[src/rtl/hdlc_host_ctrl_if.sv]
// Bundle of the HDLC core register bus, the outbound/inbound byte streams and
// the event pulses exchanged between the host controller and its environment.
interface hdlc_host_ctrl_if;
  logic [2:0] address;
  logic       write_enable;
  logic       read_enable;
  logic [7:0] data_in;
  logic [7:0] data_out;
  logic       tx_done;
  logic       rx_ready;
  logic       txreq_valid;
  logic [7:0] txreq_data;
  logic       txreq_last;
  logic       txreq_ready;
  logic       tx_abort;
  logic       rxout_valid;
  logic [7:0] rxout_data;
  logic       rxout_last;
  logic       rxout_ready;
  logic       tx_frame_done;
  logic       tx_aborted;
  logic       tx_overlen;
  logic       rx_frame_err;

  modport master (
    output address, write_enable, read_enable, data_in, txreq_ready,
           rxout_valid, rxout_data, rxout_last,
           tx_frame_done, tx_aborted, tx_overlen, rx_frame_err,
    input  data_out, tx_done, rx_ready, txreq_valid, txreq_data, txreq_last,
           tx_abort, rxout_ready
  );

  modport slave (
    input  address, write_enable, read_enable, data_in, txreq_ready,
           rxout_valid, rxout_data, rxout_last,
           tx_frame_done, tx_aborted, tx_overlen, rx_frame_err,
    output data_out, tx_done, rx_ready, txreq_valid, txreq_data, txreq_last,
           tx_abort, rxout_ready
  );
endinterface

[src/rtl/hdlc_host_ctrl.sv]
// Host-side sequencer for the HDLC core register bus: loads and launches TX frames
// and drains received frames, letting RX service interleave while TX is on the line.
module hdlc_host_ctrl #(
  parameter int MAX_TX_BYTES = 126
) (
  input  logic             i_clk,
  input  logic             i_rst,
  hdlc_host_ctrl_if.master bus
);
  localparam logic [2:0] A_TX_SC = 3'd0, A_TX_BUFF = 3'd1, A_RX_SC = 3'd2,
                         A_RX_BUFF = 3'd3, A_RX_LEN = 3'd4;
  localparam logic [7:0] C_TX_ENABLE = 8'h02, C_TX_ABORT = 8'h04, C_RX_DROP = 8'h02;
  localparam logic [7:0] C_LAST_IDX = 8'(MAX_TX_BYTES - 1);

  localparam logic [3:0] S_IDLE = 4'd0, S_TX_WR = 4'd1, S_TX_FLUSH = 4'd2,
                         S_TX_GO = 4'd3, S_TX_WAIT = 4'd4, S_TX_ABT = 4'd5,
                         S_RX_SC = 4'd6, S_RX_LEN = 4'd7, S_RX_RD = 4'd8,
                         S_RX_OUT = 4'd9, S_RX_DROP = 4'd10;

  logic [3:0] r_state;
  logic [3:0] w_state_next;
  logic [3:0] w_ret_state;
  logic       r_phase;
  logic       r_tx_pending;
  logic       r_abort_latched;
  logic [7:0] r_byte_cnt;
  logic [7:0] r_remaining;
  logic [7:0] r_rx_data;
  logic       w_tx_done_seen;
  logic       w_overlen;
  logic       w_status_err;
  logic       w_out_hs;
  logic       w_tx_owned;

  assign w_ret_state    = r_tx_pending ? S_TX_WAIT : S_IDLE;
  assign w_tx_done_seen = (r_state == S_TX_WAIT) && !r_abort_latched && bus.tx_done;
  assign w_overlen      = (r_state == S_TX_WR) && bus.txreq_valid && !bus.txreq_last &&
                          (r_byte_cnt == C_LAST_IDX);
  assign w_status_err   = |bus.data_out[4:2];
  assign w_out_hs       = (r_state == S_RX_OUT) && bus.rxout_ready;
  assign w_tx_owned     = r_tx_pending || (r_state inside {S_TX_WR, S_TX_FLUSH, S_TX_GO});

  // Header reads use r_phase: 0 issues the read, 1 consumes DataOut.
  always_comb begin
    w_state_next = r_state;
    case (r_state)
      S_IDLE: begin
        if (bus.rx_ready)         w_state_next = S_RX_SC;
        else if (bus.txreq_valid) w_state_next = S_TX_WR;
      end
      S_TX_WR: begin
        if (bus.txreq_valid && bus.txreq_last) w_state_next = S_TX_GO;
        else if (w_overlen)                    w_state_next = S_TX_FLUSH;
      end
      S_TX_FLUSH: if (bus.txreq_valid && bus.txreq_last) w_state_next = S_TX_GO;
      S_TX_GO:    w_state_next = S_TX_WAIT;
      S_TX_WAIT: begin
        if (r_abort_latched)   w_state_next = S_TX_ABT;
        else if (bus.tx_done)  w_state_next = S_IDLE;
        else if (bus.rx_ready) w_state_next = S_RX_SC;
      end
      S_TX_ABT:  w_state_next = S_IDLE;
      S_RX_SC:   if (r_phase) w_state_next = w_status_err ? S_RX_DROP : S_RX_LEN;
      S_RX_LEN:  if (r_phase) w_state_next = (bus.data_out == 8'd0) ? S_RX_DROP : S_RX_RD;
      S_RX_RD:   w_state_next = S_RX_OUT;
      S_RX_OUT:  if (w_out_hs) w_state_next = (r_remaining == 8'd1) ? w_ret_state : S_RX_RD;
      S_RX_DROP: w_state_next = w_ret_state;
      default:   w_state_next = S_IDLE;
    endcase
  end

  always_comb begin
    bus.address       = A_TX_SC;
    bus.write_enable  = 1'b0;
    bus.read_enable   = 1'b0;
    bus.data_in       = 8'd0;
    bus.txreq_ready   = 1'b0;
    bus.rxout_valid   = 1'b0;
    bus.rxout_data    = 8'd0;
    bus.rxout_last    = 1'b0;
    bus.tx_frame_done = 1'b0;
    bus.tx_aborted    = 1'b0;
    bus.tx_overlen    = 1'b0;
    bus.rx_frame_err  = 1'b0;
    case (r_state)
      S_TX_WR: begin
        bus.address      = A_TX_BUFF;
        bus.txreq_ready  = 1'b1;
        bus.write_enable = bus.txreq_valid;
        bus.data_in      = bus.txreq_valid ? bus.txreq_data : 8'd0;
        bus.tx_overlen   = w_overlen;
      end
      S_TX_FLUSH: bus.txreq_ready = 1'b1;
      S_TX_GO: begin
        bus.write_enable = 1'b1;
        bus.data_in      = C_TX_ENABLE;
      end
      S_TX_WAIT: bus.tx_frame_done = w_tx_done_seen;
      S_TX_ABT: begin
        bus.write_enable = 1'b1;
        bus.data_in      = C_TX_ABORT;
        bus.tx_aborted   = 1'b1;
      end
      S_RX_SC: begin
        bus.address      = A_RX_SC;
        bus.read_enable  = !r_phase;
        bus.rx_frame_err = r_phase && w_status_err;
      end
      S_RX_LEN: begin
        bus.address     = A_RX_LEN;
        bus.read_enable = !r_phase;
      end
      S_RX_RD: begin
        bus.address     = A_RX_BUFF;
        bus.read_enable = 1'b1;
      end
      S_RX_OUT: begin
        bus.address     = A_RX_BUFF;
        bus.rxout_valid = 1'b1;
        // First cycle forwards DataOut directly so a byte costs only two cycles.
        bus.rxout_data  = r_phase ? bus.data_out : r_rx_data;
        bus.rxout_last  = (r_remaining == 8'd1);
      end
      S_RX_DROP: begin
        bus.address      = A_RX_SC;
        bus.write_enable = 1'b1;
        bus.data_in      = C_RX_DROP;
      end
      default: ;
    endcase
  end

  always_ff @(posedge i_clk or posedge i_rst) begin
    if (i_rst) begin
      r_state         <= S_IDLE;
      r_phase         <= 1'b0;
      r_tx_pending    <= 1'b0;
      r_abort_latched <= 1'b0;
      r_byte_cnt      <= 8'd0;
      r_remaining     <= 8'd0;
      r_rx_data       <= 8'd0;
    end else begin
      r_state <= w_state_next;
      r_phase <= (w_state_next != r_state) ? (w_state_next == S_RX_OUT)
                                           : (r_state inside {S_RX_SC, S_RX_LEN});

      if (r_state == S_TX_GO)
        r_tx_pending <= 1'b1;
      else if (r_state == S_TX_ABT || w_tx_done_seen)
        r_tx_pending <= 1'b0;

      // A completed frame also retires an abort that arrived in the same cycle.
      if (r_state == S_TX_ABT || w_tx_done_seen)
        r_abort_latched <= 1'b0;
      else if (bus.tx_abort && w_tx_owned)
        r_abort_latched <= 1'b1;

      if (r_state == S_IDLE)
        r_byte_cnt <= 8'd0;
      else if (r_state == S_TX_WR && bus.txreq_valid)
        r_byte_cnt <= r_byte_cnt + 8'd1;

      if (r_state == S_RX_LEN && r_phase)
        r_remaining <= bus.data_out;
      else if (w_out_hs)
        r_remaining <= r_remaining - 8'd1;

      if (r_state == S_RX_OUT && r_phase)
        r_rx_data <= bus.data_out;
    end
  end
endmodule

[src/flat_wrapper.sv]
// flat-port wrapper written by rule: the top's interface ports become plain ports
module hdlc_host_ctrl_flat 
#(
  parameter int MAX_TX_BYTES = 126
)
  (i_clk, i_rst, bus_address, bus_write_enable, bus_read_enable, bus_data_in, bus_txreq_ready, bus_rxout_valid, bus_rxout_data, bus_rxout_last, bus_tx_frame_done, bus_tx_aborted, bus_tx_overlen, bus_rx_frame_err, bus_data_out, bus_tx_done, bus_rx_ready, bus_txreq_valid, bus_txreq_data, bus_txreq_last, bus_tx_abort, bus_rxout_ready);
  hdlc_host_ctrl_if bus_i ();
  input  logic i_clk;
  input  logic i_rst;
  output wire logic [$bits(bus_i.address)-1:0] bus_address;
  output wire logic [$bits(bus_i.write_enable)-1:0] bus_write_enable;
  output wire logic [$bits(bus_i.read_enable)-1:0] bus_read_enable;
  output wire logic [$bits(bus_i.data_in)-1:0] bus_data_in;
  output wire logic [$bits(bus_i.txreq_ready)-1:0] bus_txreq_ready;
  output wire logic [$bits(bus_i.rxout_valid)-1:0] bus_rxout_valid;
  output wire logic [$bits(bus_i.rxout_data)-1:0] bus_rxout_data;
  output wire logic [$bits(bus_i.rxout_last)-1:0] bus_rxout_last;
  output wire logic [$bits(bus_i.tx_frame_done)-1:0] bus_tx_frame_done;
  output wire logic [$bits(bus_i.tx_aborted)-1:0] bus_tx_aborted;
  output wire logic [$bits(bus_i.tx_overlen)-1:0] bus_tx_overlen;
  output wire logic [$bits(bus_i.rx_frame_err)-1:0] bus_rx_frame_err;
  input wire logic [$bits(bus_i.data_out)-1:0] bus_data_out;
  input wire logic [$bits(bus_i.tx_done)-1:0] bus_tx_done;
  input wire logic [$bits(bus_i.rx_ready)-1:0] bus_rx_ready;
  input wire logic [$bits(bus_i.txreq_valid)-1:0] bus_txreq_valid;
  input wire logic [$bits(bus_i.txreq_data)-1:0] bus_txreq_data;
  input wire logic [$bits(bus_i.txreq_last)-1:0] bus_txreq_last;
  input wire logic [$bits(bus_i.tx_abort)-1:0] bus_tx_abort;
  input wire logic [$bits(bus_i.rxout_ready)-1:0] bus_rxout_ready;
  assign bus_address = bus_i.address;
  assign bus_write_enable = bus_i.write_enable;
  assign bus_read_enable = bus_i.read_enable;
  assign bus_data_in = bus_i.data_in;
  assign bus_txreq_ready = bus_i.txreq_ready;
  assign bus_rxout_valid = bus_i.rxout_valid;
  assign bus_rxout_data = bus_i.rxout_data;
  assign bus_rxout_last = bus_i.rxout_last;
  assign bus_tx_frame_done = bus_i.tx_frame_done;
  assign bus_tx_aborted = bus_i.tx_aborted;
  assign bus_tx_overlen = bus_i.tx_overlen;
  assign bus_rx_frame_err = bus_i.rx_frame_err;
  assign bus_i.data_out = bus_data_out;
  assign bus_i.tx_done = bus_tx_done;
  assign bus_i.rx_ready = bus_rx_ready;
  assign bus_i.txreq_valid = bus_txreq_valid;
  assign bus_i.txreq_data = bus_txreq_data;
  assign bus_i.txreq_last = bus_txreq_last;
  assign bus_i.tx_abort = bus_tx_abort;
  assign bus_i.rxout_ready = bus_rxout_ready;
  hdlc_host_ctrl #(.MAX_TX_BYTES(MAX_TX_BYTES)) u_core (.i_clk(i_clk), .i_rst(i_rst), .bus(bus_i));
endmodule
[config.mk]
export PLATFORM = asap7
export DESIGN_NAME = hdlc_host_ctrl_flat
export DESIGN_NICKNAME = d
export VERILOG_FILES = /design/src/rtl/hdlc_host_ctrl_if.sv /design/src/rtl/hdlc_host_ctrl.sv /design/src/flat_wrapper.sv
export SDC_FILE = /design/constraint.sdc
export NUM_CORES = 1
export LEC_CHECK = 0
export BUFFER_PORTS_ARGS = -buffer_cell BUFx2_ASAP7_75t_R
export CAP_MARGIN = 30
export CORE_ASPECT_RATIO = 0.6
export CORE_MARGIN = 1.2
export CORE_UTILIZATION = 36
export CORNER = TC
export DETAILED_ROUTE_END_ITERATION = 8
export PLACE_DENSITY = 0.63
export RECOVER_POWER = 100
export SLEW_MARGIN = 5
export SYNTH_ARGS = -nofsm -noshare
export SYNTH_HDL_FRONTEND = slang
export SYNTH_SLANG_ARGS = --single-unit
[constraint.sdc]
# times in ps, capacitances in fF
create_clock -name i_clk -period 250 [get_ports i_clk]
set_clock_uncertainty 15 [all_clocks]
set_input_delay 25 -clock i_clk [delete_from_list [all_inputs] [get_ports i_clk]]
set_output_delay 25 -clock i_clk [all_outputs]
set_load 2 [all_outputs]
**After elaboration in Yosys (flattened, before gate mapping)**

Index checks and enable logic that the tools add are counted.

- Input port bits: 24
- Register bits after elaboration: 31

- Equal/unequal tests: 14
- $add $sub $neg: 2
- Reductions and logical operators: 31
- Mux-type cells: 39

Operators with widths:

| operator | number |
|---|---|
| two-way mux 8 bit | 7 |
| two-way mux 4 bit | 13 |
| case mux 4 bit (10 select lines) | 1 |
| case mux 8 bit (3 select lines) | 1 |
| == test 4 x 3 -> 1 bit (second input constant) | 4 |
| == test 4 bit (second input constant) | 4 |
| two-way mux 1 bit | 12 |
| case mux 3 bit (4 select lines) | 1 |
| logical AND 1 bit | 11 |
| nonzero test 2 bit | 5 |
| OR reduction 2 bit | 5 |
| adder 8 x 1 -> 8 bit (second input constant) | 1 |
| == test 4 x 2 -> 1 bit (second input constant) | 2 |
| == test 8 x 1 -> 1 bit (second input constant) | 1 |
| == test 8 x 7 -> 1 bit (second input constant) | 1 |
| logical NOT 8 bit | 1 |
| subtractor 8 x 1 -> 8 bit (second input constant) | 1 |
| OR reduction 3 bit | 2 |
| == test 4 x 1 -> 1 bit (second input constant) | 1 |
| logical NOT 4 bit | 1 |
| != test 4 bit | 1 |
| case mux 1 bit (2 select lines) | 2 |
| logical NOT 1 bit | 3 |
| two-way mux 3 bit | 1 |
| other kinds (3) | 4 |

**Depth between registers and ports, before layout**

Gate-level depths: netlist (run 1).

- Depth after elaboration: 9
- Gate-level depth with buffers: 7
- Gate-level depth less buffers: 4

**Least setup slack after synthesis (run 1)**

OpenSTA, ideal clock, no wires.

- Kind: register -> register
- Start: register u_core.r_byte_cnt[2]
- End: register u_core.r_byte_cnt[6]
- Path buffers: 1
- Cell stages (with the launch flop): 6
- Library setup time: 22.1 ps
- Data arrival time: 237.1 ps
- Path slack: -24.2 ps
- Period minus slack after synthesis: 274.2 ps
- Data required time: 212.9 ps
- Cells stage by stage: DFFASRHQNx1 -> OR4x1 -> OR5x1 -> BUFx3 -> OR4x1 -> NAND2x1

- Longest elaborated chain between the ends: 3

Ends and longest elaborated chain:

| what | line | text |
|---|---|---|
| from (decl) | hdlc_host_ctrl.sv:26 | `logic [7:0] r_byte_cnt;` |
| from (signal assigned) | hdlc_host_ctrl.sv:161 | `r_byte_cnt <= r_byte_cnt + 8'd1;` |
| adder 8 x 1 -> 8 bit | hdlc_host_ctrl.sv:161 |  |
| two-way mux 8 bit | hdlc_host_ctrl.sv:160 | `else if (r_state == S_TX_WR && bus.txreq_valid)` |
| two-way mux 8 bit | hdlc_host_ctrl.sv:158 | `if (r_state == S_IDLE)` |

No other way between the ends. The select of a mux whose other input is x is not followed.
A chain may end at the register's enable or synchronous reset.

**Worst setup path in the final report (run 1)**

- Start: register u_core.r_state[0]
- End: output bus_tx_frame_done

- Longest elaborated chain between the ends: 4

Ends and longest elaborated chain:

| what | line | text |
|---|---|---|
| from (decl) | hdlc_host_ctrl.sv:20 | `logic [3:0] r_state;` |
| from (signal assigned) | hdlc_host_ctrl.sv:143 | `r_state <= w_state_next;` |
| == test 4 x 3 -> 1 bit (*) | hdlc_host_ctrl.sv:36, hdlc_host_ctrl.sv:85 |  |
| logical AND 1 bit (2 in a row) | hdlc_host_ctrl.sv:36 | `assign w_tx_done_seen = (r_state == S_TX_WAIT) && !r_abort_latched && bus.tx_done;` |
| two-way mux 1 bit (*) | hdlc_host_ctrl.sv:85 | `case (r_state)` |
| to (decl) | flat_wrapper.sv:18 | `output wire logic [$bits(bus_i.tx_frame_done)-1:0] bus_tx_frame_done;` |

Every way passes the cells marked *; elsewhere a longest branch is shown, timed or not.

==> results of run 1 <==
==> report_power, final <==
group / switching [W] / internal, W
Combinational: 0.000299 / 0.000376
Sequential: 0.0000511 / 0.000190
Clock: 0.0000581 / 0.0000677
Total: 0.000408 / 0.000634
==> what timing repair did <==
action	CTS	global route
gates resized for setup	78	23
hold buffers	20	0
cloned	5	0
setup buffers	25	10
endpoints found under the hold margin	48	0
endpoints found under the setup margin	54	57
pin swaps	32	10
==> cells by family (layout without fill, tap and decap cells) <==
| group | count (synthesis) | in the layout | synth area share |
|---|---|---|---|
| AO/OA/AOI/OAI | 63 | 63 | 0.2199 |
| flip-flops | 31 | 31 | 0.3482 |
| buffers and inverters | 41 | 182 | 0.07646 |
| XOR/XNOR | 6 | 6 | 0.02851 |
| other | 1 | 31 | 0.001296 |
| AND/OR/NAND/NOR | 116 | 118 | 0.3257 |
==> worst min path at each step <==
| stage | from | end | slack (ps) |
|---|---|---|---|
| 2_1_floorplan | bus_data_out[2] | u_core.r_remaining[2] | 15 |
| 3_3_place_gp | bus_data_out[5] | u_core.r_rx_data[5] | 43 |
| 3_5_place_dp | bus_data_out[0] | u_core.r_rx_data[0] | 43 |
| 6_report | bus_tx_abort | u_core.r_abort_latched | 0.4 |
| 5_1_grt | bus_data_out[7] | u_core.r_remaining[7] | 1 |
| 4_1_cts | bus_data_out[7] | u_core.r_remaining[7] | 0.1 |
==> registers in the layout (all words and copies together), names as in the netlist <==
signal,count
u_core.r_abort_latched,1
u_core.r_phase,1
u_core.r_remaining,8
u_core.r_byte_cnt,8
u_core.r_tx_pending,1
u_core.r_rx_data,8
u_core.r_state,4
==> layer usage <==
| layer | GRT usage | share of wire | vias up |
|---|---|---|---|
| M7 | 0 | 0 | - |
| M6 | 0 | 0 | 0 |
| M5 | 0.02140 | 0.039 | 0 |
| M4 | 0.03130 | 0.13 | 45 |
| M3 | 0.1433 | 0.44 | 264 |
| M2 | 0.2034 | 0.39 | 1795 |
| M1 | - | - | 1248 |
==> layout make-up <==
class | count | area share
clock buffers | 7 | 0.01676
clock inverters | 1 | 0.001374
inverters | 26 | 0.02308
multi-input cells | 187 | 0.4029
flip-flops and latches | 31 | 0.2215
well taps | 54 | 0.02968
tie cells | 31 | 0.02556
repair buffers | 148 | 0.2792
==> metrics by stage <==
stage / instances / util / hold slack (ps)
floorplan: 288 / - / 15.45
global placement: 418 / 0.4738 / 42.52
detailed placement: 418 / 0.4738 / 42.64
CTS: 476 / 0.5655 / 0.1437
global route: 485 / 0.5860 / 1.209
finish: 485 / 0.5860 / 0.4481
==> synth_stat cells (8+ instances only) <==
master	instances	area, um2
NOR2x1	12	1.050
AO21x1	12	1.050
NAND2x1	23	2.012
AND4x1	10	1.021
OA211x2	12	1.400
OR3x1	8	0.6998
AND2x2	24	2.100
OA21x2	10	1.021
INVx1	24	1.050
AND3x1	9	0.7873
DFFASRHQNx1	31	11.75
==> placed cells by master (no fill, tap or decap), types with 2 or more instances in the layout <==
cell type    Yosys  layout
AND2x2          24      15
AND2x4           1      10
AND3x1           9       8
AND4x1          10       9
AND4x2           3       5
AND5x1           6       4
AND5x2           0       2
AO21x1          12      12
AO221x1          7       7
AO32x1           6       6
AOI211x1         3       3
AOI21x1          3       3
BUFx2            7      46
BUFx3            4      58
BUFx4            0       5
BUFx6f           3      43
DFFASRHQNx1     31      31
INVx1           24      22
INVx2            2       2
INVx3            0       3
NAND2x1         23      13
NAND2x2          1      11
NOR2x1          12      11
NOR2x2           0       2
OA211x2         12      12
OA21x2          10      10
OAI21x1          6       6
OR2x2            6       5
OR3x1            8       8
OR4x1            7       7
OR5x1            5       5
TIEHIx1          1      31
XNOR2x2          5       5
==> tightest hold or removal path: stages <==
cell     delay (ps)
BUFx2            15
BUFx2            17
INVx1             7
AO21x1           15
AOI21x1           9
==> results_dict.tcl, run 1 <==
set metrics [dict create \
    path_buf_inv 2 \
    detailedRoute.firstPassIterationCount 4 \
    clock_transition_at_path_regs_ps 22 \
    core-area_um2 90.54 \
    fmax_ghz 3.223 \
    cp-end-kind "output pin" \
    post-route-drc-count 0 \
    tritoncts "built" \
    cellLeakagePower_nw 56.14 \
    diodes 0 \
    globalRoute.totalOverflow 0 \
    cpLargestDelayFamily "simple AND/OR/NAND/NOR gates" \
    routed_wire_length_per_instance_um 2.029 \
    crit_path_max_incr_delay_ps 77 \
    floorplan.initialDensity 0.3728 \
    timing.max_cap.violations 0 \
    die_height_um 9.900 \
    clock_sinks 31 \
    grt_max_degree 32 \
    crit-reg2reg-launch "u_core.r_state[3]" \
    first_global_vias 3061 \
    route.vias.total 3352 \
    post_synth_num_cell_types 36 \
    async_reset_ff_frac 1.000 \
    setup.worst_path.end "bus_tx_frame_done" \
    groute.usage.overall 0.08176 \
    rows 27 \
    max_slew.worst_pin.slew_ps 145.5 \
    post_synth_instance_area_um2 33.75 \
    via_per_inst 6.911 \
    critPathMaxFanout 7 \
    pre_cts_slack_ps -15.27 \
    period_utilisation_layout 1.241 \
    post-route-cell-area_um2 53.06 \
    r2r.worst_path.cells 8 \
    worst_ep_arrival_time_ps 270 \
    dr.first_iter.drc_count 106 \
    total_power_w 0.001042 \
    nature_of_the_critical_path_startpoint "flop" \
    routabilityCongestion 0.5832 \
    wl_m3_um 430 \
    area_of_combinational_cells_with_multiple_inputs_um2 21.37 \
    hold_path.class "in -> reg" \
    maxSlewViolCount 0 \
    synthFlopType "DFFASRHQNx1" \
    grt_pass1_wl_um 1549 \
    worst_setup_path_startpoint "u_core.r_state[0]" \
    synth-seq-cells 31 \
    filler_cell_count 481 \
    m4RoutedLength_um 128 \
    failed_checks "negative setup slack" \
    routed_wirelength_um 984 \
    area_delta_synth_final_pct 57.19 \
    r2r-end "u_core.r_rx_data[5]" \
    final_net_count 454 \
    slowest_cp_cell "DFFASRHQNx1" \
    crit_path_cells "BUFx3 > AND2x4 > AND4x1 > AND2x2 > BUFx6f" \
    number_of_buffers_created_by_cts 5 \
    final_layout_size_suffix_gt1_frac 0.5638 \
    cts.path.max_buffers 2 \
    ant_nets 0 \
    cp.required_ps 210 \
    setup-violations-final 54 \
    power.ir.vdd_worst_mv 6.458 \
    layout_setup_ws_ps -60.28 \
    hold_depth 5 \
    routedLengthm2_um 386 \
    die_w_um 14.90 \
    cts_root_buf "BUFx4" \
    synthesis.yosys.warnings 1 \
    p_per_area_nw_per_um2 19640 \
    totalNegativeSetupSlack_ps -2284 \
    insertion_delay_ps 56 \
    status "complete, but fails checks" \
    floorplan.io_pins 52 \
    setup_repair_after_global_routing_missed_its_margin "true" \
    placed_area_um2 42.89 \
    slew-limit-headroom 0.5452 \
    place.port_buffers 51 \
    synth_area_per_cell_um2 0.1308 \
    synth-seq-area-share 0.3482 \
    die-area_um2 147.5 \
    dpl.hpwl_um 686.6 \
    min_cycle_time_layout_ps 310.3 \
    crit_type "reg -> out" \
    r2r_setup_slack_ps -50 \
    cts-htree-levels 2 \
    sequential_cell_area_um2 11.75 \
    syn-instance-count 258 \
    final-hold-violation-count 0 \
    cp_num_cells 5 \
]
Note: power is estimated with default switching activity, not from simulation.
==> run 2, diff against run 1 <==
--- a/config.mk
+++ b/config.mk
@@ -5,6 +5,7 @@
 export SDC_FILE = /design/constraint.sdc
 export NUM_CORES = 1
 export LEC_CHECK = 0
+export ABC_AREA = 1
 export BUFFER_PORTS_ARGS = -buffer_cell BUFx2_ASAP7_75t_R
 export CAP_MARGIN = 30
 export CORE_ASPECT_RATIO = 0.6
@@ -12,7 +13,7 @@
 export CORE_UTILIZATION = 36
 export CORNER = TC
 export DETAILED_ROUTE_END_ITERATION = 8
-export PLACE_DENSITY = 0.63
+export PLACE_DENSITY = 0.62
 export RECOVER_POWER = 100
 export SLEW_MARGIN = 5
 export SYNTH_ARGS = -nofsm -noshare
==> run 2 against run 1 <==
The run still ends with negative setup slack unresolved. Die area up 8.2%. First-iteration DRC count shrank 49%. Utilization is 1.4 points lower. Sequential share of layout area decreased by 1.4 points. Synthesized area is 10% higher. Critical endpoint is now bus_tx_overlen. Worst hold slack improved by 2.9 ps. Register-to-register slack gained 15 ps. Flip-flop and latch count unchanged. Critical path depth increased by 2.
==> results_dict.tcl, run 2 <==
set metrics [dict create \
    status "complete, but fails checks" \
    failed_checks "negative setup slack" \
    filler_cell_count 502 \
    routed_wirelength_um 1045 \
    detailedRoute.firstPassIterationCount 3 \
    reg_top3 "u_core.r_byte_cnt x8, u_core.r_remaining x8, u_core.r_rx_data x8" \
    worst_setup_path_startpoint "u_core.r_state[1]" \
    cp_num_cells 7 \
    grt_max_degree 32 \
    async_reset_ff_frac 1.000 \
    floorplan.io_pins 52 \
    r2r_setup_slack_ps -35 \
    cts_root_buf "BUFx4" \
    core-area_um2 98.79 \
    crit_type "reg -> out" \
    path_common_cell "BUFx6f" \
    post-route-drc-count 0 \
    first_global_vias 3123 \
    worst_hold_slack_ps 3.305 \
    critPathMaxFanout 6 \
    final_net_count 500 \
    die-area_um2 159.6 \
    die_w_um 15.53 \
    period_utilisation_layout 1.259 \
    setup-violations-final 59 \
    wl_m3_um 444 \
    route.vias.total 3383 \
    r2r.worst_path.cells 11 \
    fin_util 0.5720 \
    timing.max_cap.violations 0 \
    maxSlewViolCount 0 \
    fmax_ghz 3.177 \
    post_synth_num_cell_types 33 \
    setup.worst_path.end "bus_tx_overlen" \
    post_synth_instance_area_um2 37.24 \
    cp.required_ps 210 \
    synthFlopType "DFFASRHQNx1" \
    clock_transition_at_path_regs_ps 20 \
    r2r-end "u_core.r_byte_cnt[7]" \
    min_cycle_time_layout_ps 314.8 \
    clock_sinks 31 \
    power.ir.vdd_worst_mv 6.150 \
    slew-limit-headroom 0.5364 \
    final_layout_size_suffix_gt1_frac 0.4790 \
    globalRoute.totalOverflow 0 \
    grt_pass1_wl_um 1588 \
    synth_area_per_cell_um2 0.1288 \
    synth.most_common_cell "NOR2x1" \
    crit_path_max_incr_delay_ps 65 \
    setup_repair_after_global_routing_missed_its_margin "true" \
    synth_top_cell_by_area "DFFASRHQNx1" \
    layout_setup_ws_ps -64.78 \
    routedLengthm2_um 433 \
    area_delta_synth_final_pct 51.76 \
    floorplan.initialDensity 0.3769 \
    crit_path_cells "BUFx6f > INVx5 > NOR2x2 > BUFx6f > AND3x4 > AND4x1 > BUFx3" \
    number_of_buffers_created_by_cts 5 \
    synthesis.yosys.warnings 1 \
    nature_of_the_critical_path_startpoint "flop" \
    hold_path.class "in -> reg" \
    path_buf_inv 4 \
    max_slew.worst_pin.slew_ps 148.4 \
    rows 28 \
    routabilityCongestion 0.6064 \
    cpLargestDelayFamily "buffers and inverters" \
    die_height_um 10.28 \
    diodes 0 \
    synth-seq-cells 31 \
    place.port_buffers 51 \
    cts.path.max_buffers 2 \
    dr.first_iter.drc_count 54 \
    yosys-top-cells-area "DFFASRHQNx1, NOR2x1, NAND2x1" \
    layout_commonest_cell "BUFx3" \
    cts-htree-levels 2 \
    tritoncts "built" \
    ant_nets 0 \
    worst_ep_arrival_time_ps 275 \
    dpl.hpwl_um 749.4 \
    insertion_delay_ps 55 \
    leading_cell_types_in_the_layout_fill_and_taps_excluded "BUFx3, BUFx2, NOR2x1" \
    slowest_cp_cell "DFFASRHQNx1" \
    synth-seq-area-share 0.3156 \
    synth_commonest_cells "NOR2x1, NAND2x1, DFFASRHQNx1, INVx1, AO21x1" \
    groute.usage.overall 0.07756 \
    via_per_inst 6.359 \
    totalNegativeSetupSlack_ps -2161 \
    netlist.area_leader.share 0.3156 \
    routed_wire_length_per_instance_um 1.964 \
    syn-instance-count 289 \
    p_per_area_nw_per_um2 20130 \
    m4RoutedLength_um 132 \
    hold_depth 5 \
    final-hold-violation-count 0 \
    cp-end-kind "output pin" \
    cellLeakagePower_nw 55.76 \
    crit-reg2reg-launch "u_core.r_state[1]" \
]
run 2: changes by cell type in the layout (fill, tap and decap cells not counted), sizes merged, moves of 7 or more:
cell and delta:
AO221 -7, NOR3 +7, NOR2 +50, AND4 -11, AND2 -17, OA211 -12
NAND2 +21, NAND3 +8, BUF +9, OAI21 +8, AO21 +8
run 2: cells by family (layout without fill, tap and decap cells):
group | count (synthesis) | count (layout) | synth area share
AOI/OAI and AO/OA | 61 | 61 | 0.1789
xor gates and xnor gates | 1 | 1 | 0.004307
DFF | 31 | 31 | 0.3156
and+or+nand+nor | 157 | 158 | 0.4334
other | 1 | 31 | 0.001175
buffers and inverters | 38 | 194 | 0.06656
run 2: layout make-up:
class,count,area (um2),share of cell area
clock buffers,7,0.8894,0.01574
repair buffers,157,14.80,0.2619
flip-flops and latches,31,11.75,0.2079
tie cells,31,1.356,0.02399
well taps,56,1.633,0.02890
inverters,30,1.575,0.02786
multi-input cells,220,24.51,0.4337
run 2: timing repair:
| action | in CTS | in global routing |
|---|---|---|
| hold endpoints to repair | 48 | 0 |
| pin swaps | 28 | 22 |
| gates cloned | 1 | 0 |
| setup buffers | 26 | 15 |
| hold buffers | 21 | 0 |
| resized for setup | 59 | 16 |
| setup endpoints to repair | 48 | 58 |
run 2: metrics by stage:
stage / area [um2] / setup WS (ps) / power [W] / std cells
global route: 56.51 / -71.33 / 0.001179 / 532
global placement: 47.60 / -17.95 / 0.0008369 / 464
CTS: 54.70 / -61.83 / 0.001074 / 519
finish: 56.51 / -64.78 / 0.001137 / 532
floorplan: 38.96 / -27.99 / 0.0006700 / 319
detailed placement: 47.60 / -18.42 / 0.0008407 / 464
run 2: worst register-to-register path, stage delays in order (launching register included):
cell and delay [ps]:
DFFASRHQNx1 67, BUFx6f 30, INVx5 11, NOR2x2 14
BUFx6f 22, BUFx3 21, NAND3x2 22, BUFx6f 25
NAND2x2 9, INVx2 11, NAND2x1 11, OAI21x1 9
run 2: worst min path at each step:
stage / slack, ps / start / endpoint
after detailed placement: 38 / bus_tx_abort / u_core.r_abort_latched
after CTS: 0.6 / bus_rx_ready / u_core.r_state[1]
after global routing: 4 / bus_txreq_last / u_core.r_state[1]
after floorplan: 15 / bus_data_out[0] / u_core.r_remaining[0]
after global placement: 38 / bus_tx_abort / u_core.r_abort_latched
final: 3 / bus_txreq_last / u_core.r_state[1]
run 2: layer usage:
metal,global-route usage,up-vias,share of wire
M1,-,1295,-
M5,0.02195,0,0.033
M7,0,-,0
M4,0.02626,33,0.13
M6,0,0,0
M3,0.1266,241,0.42
M2,0.2063,1814,0.41
run 2: where the power goes:
| part | switching (W) | internal [W] |
|---|---|---|
| Sequential | 0.0000471 | 0.000182 |
| Combinational | 0.000406 | 0.000384 |
| Clock | 0.0000521 | 0.0000662 |
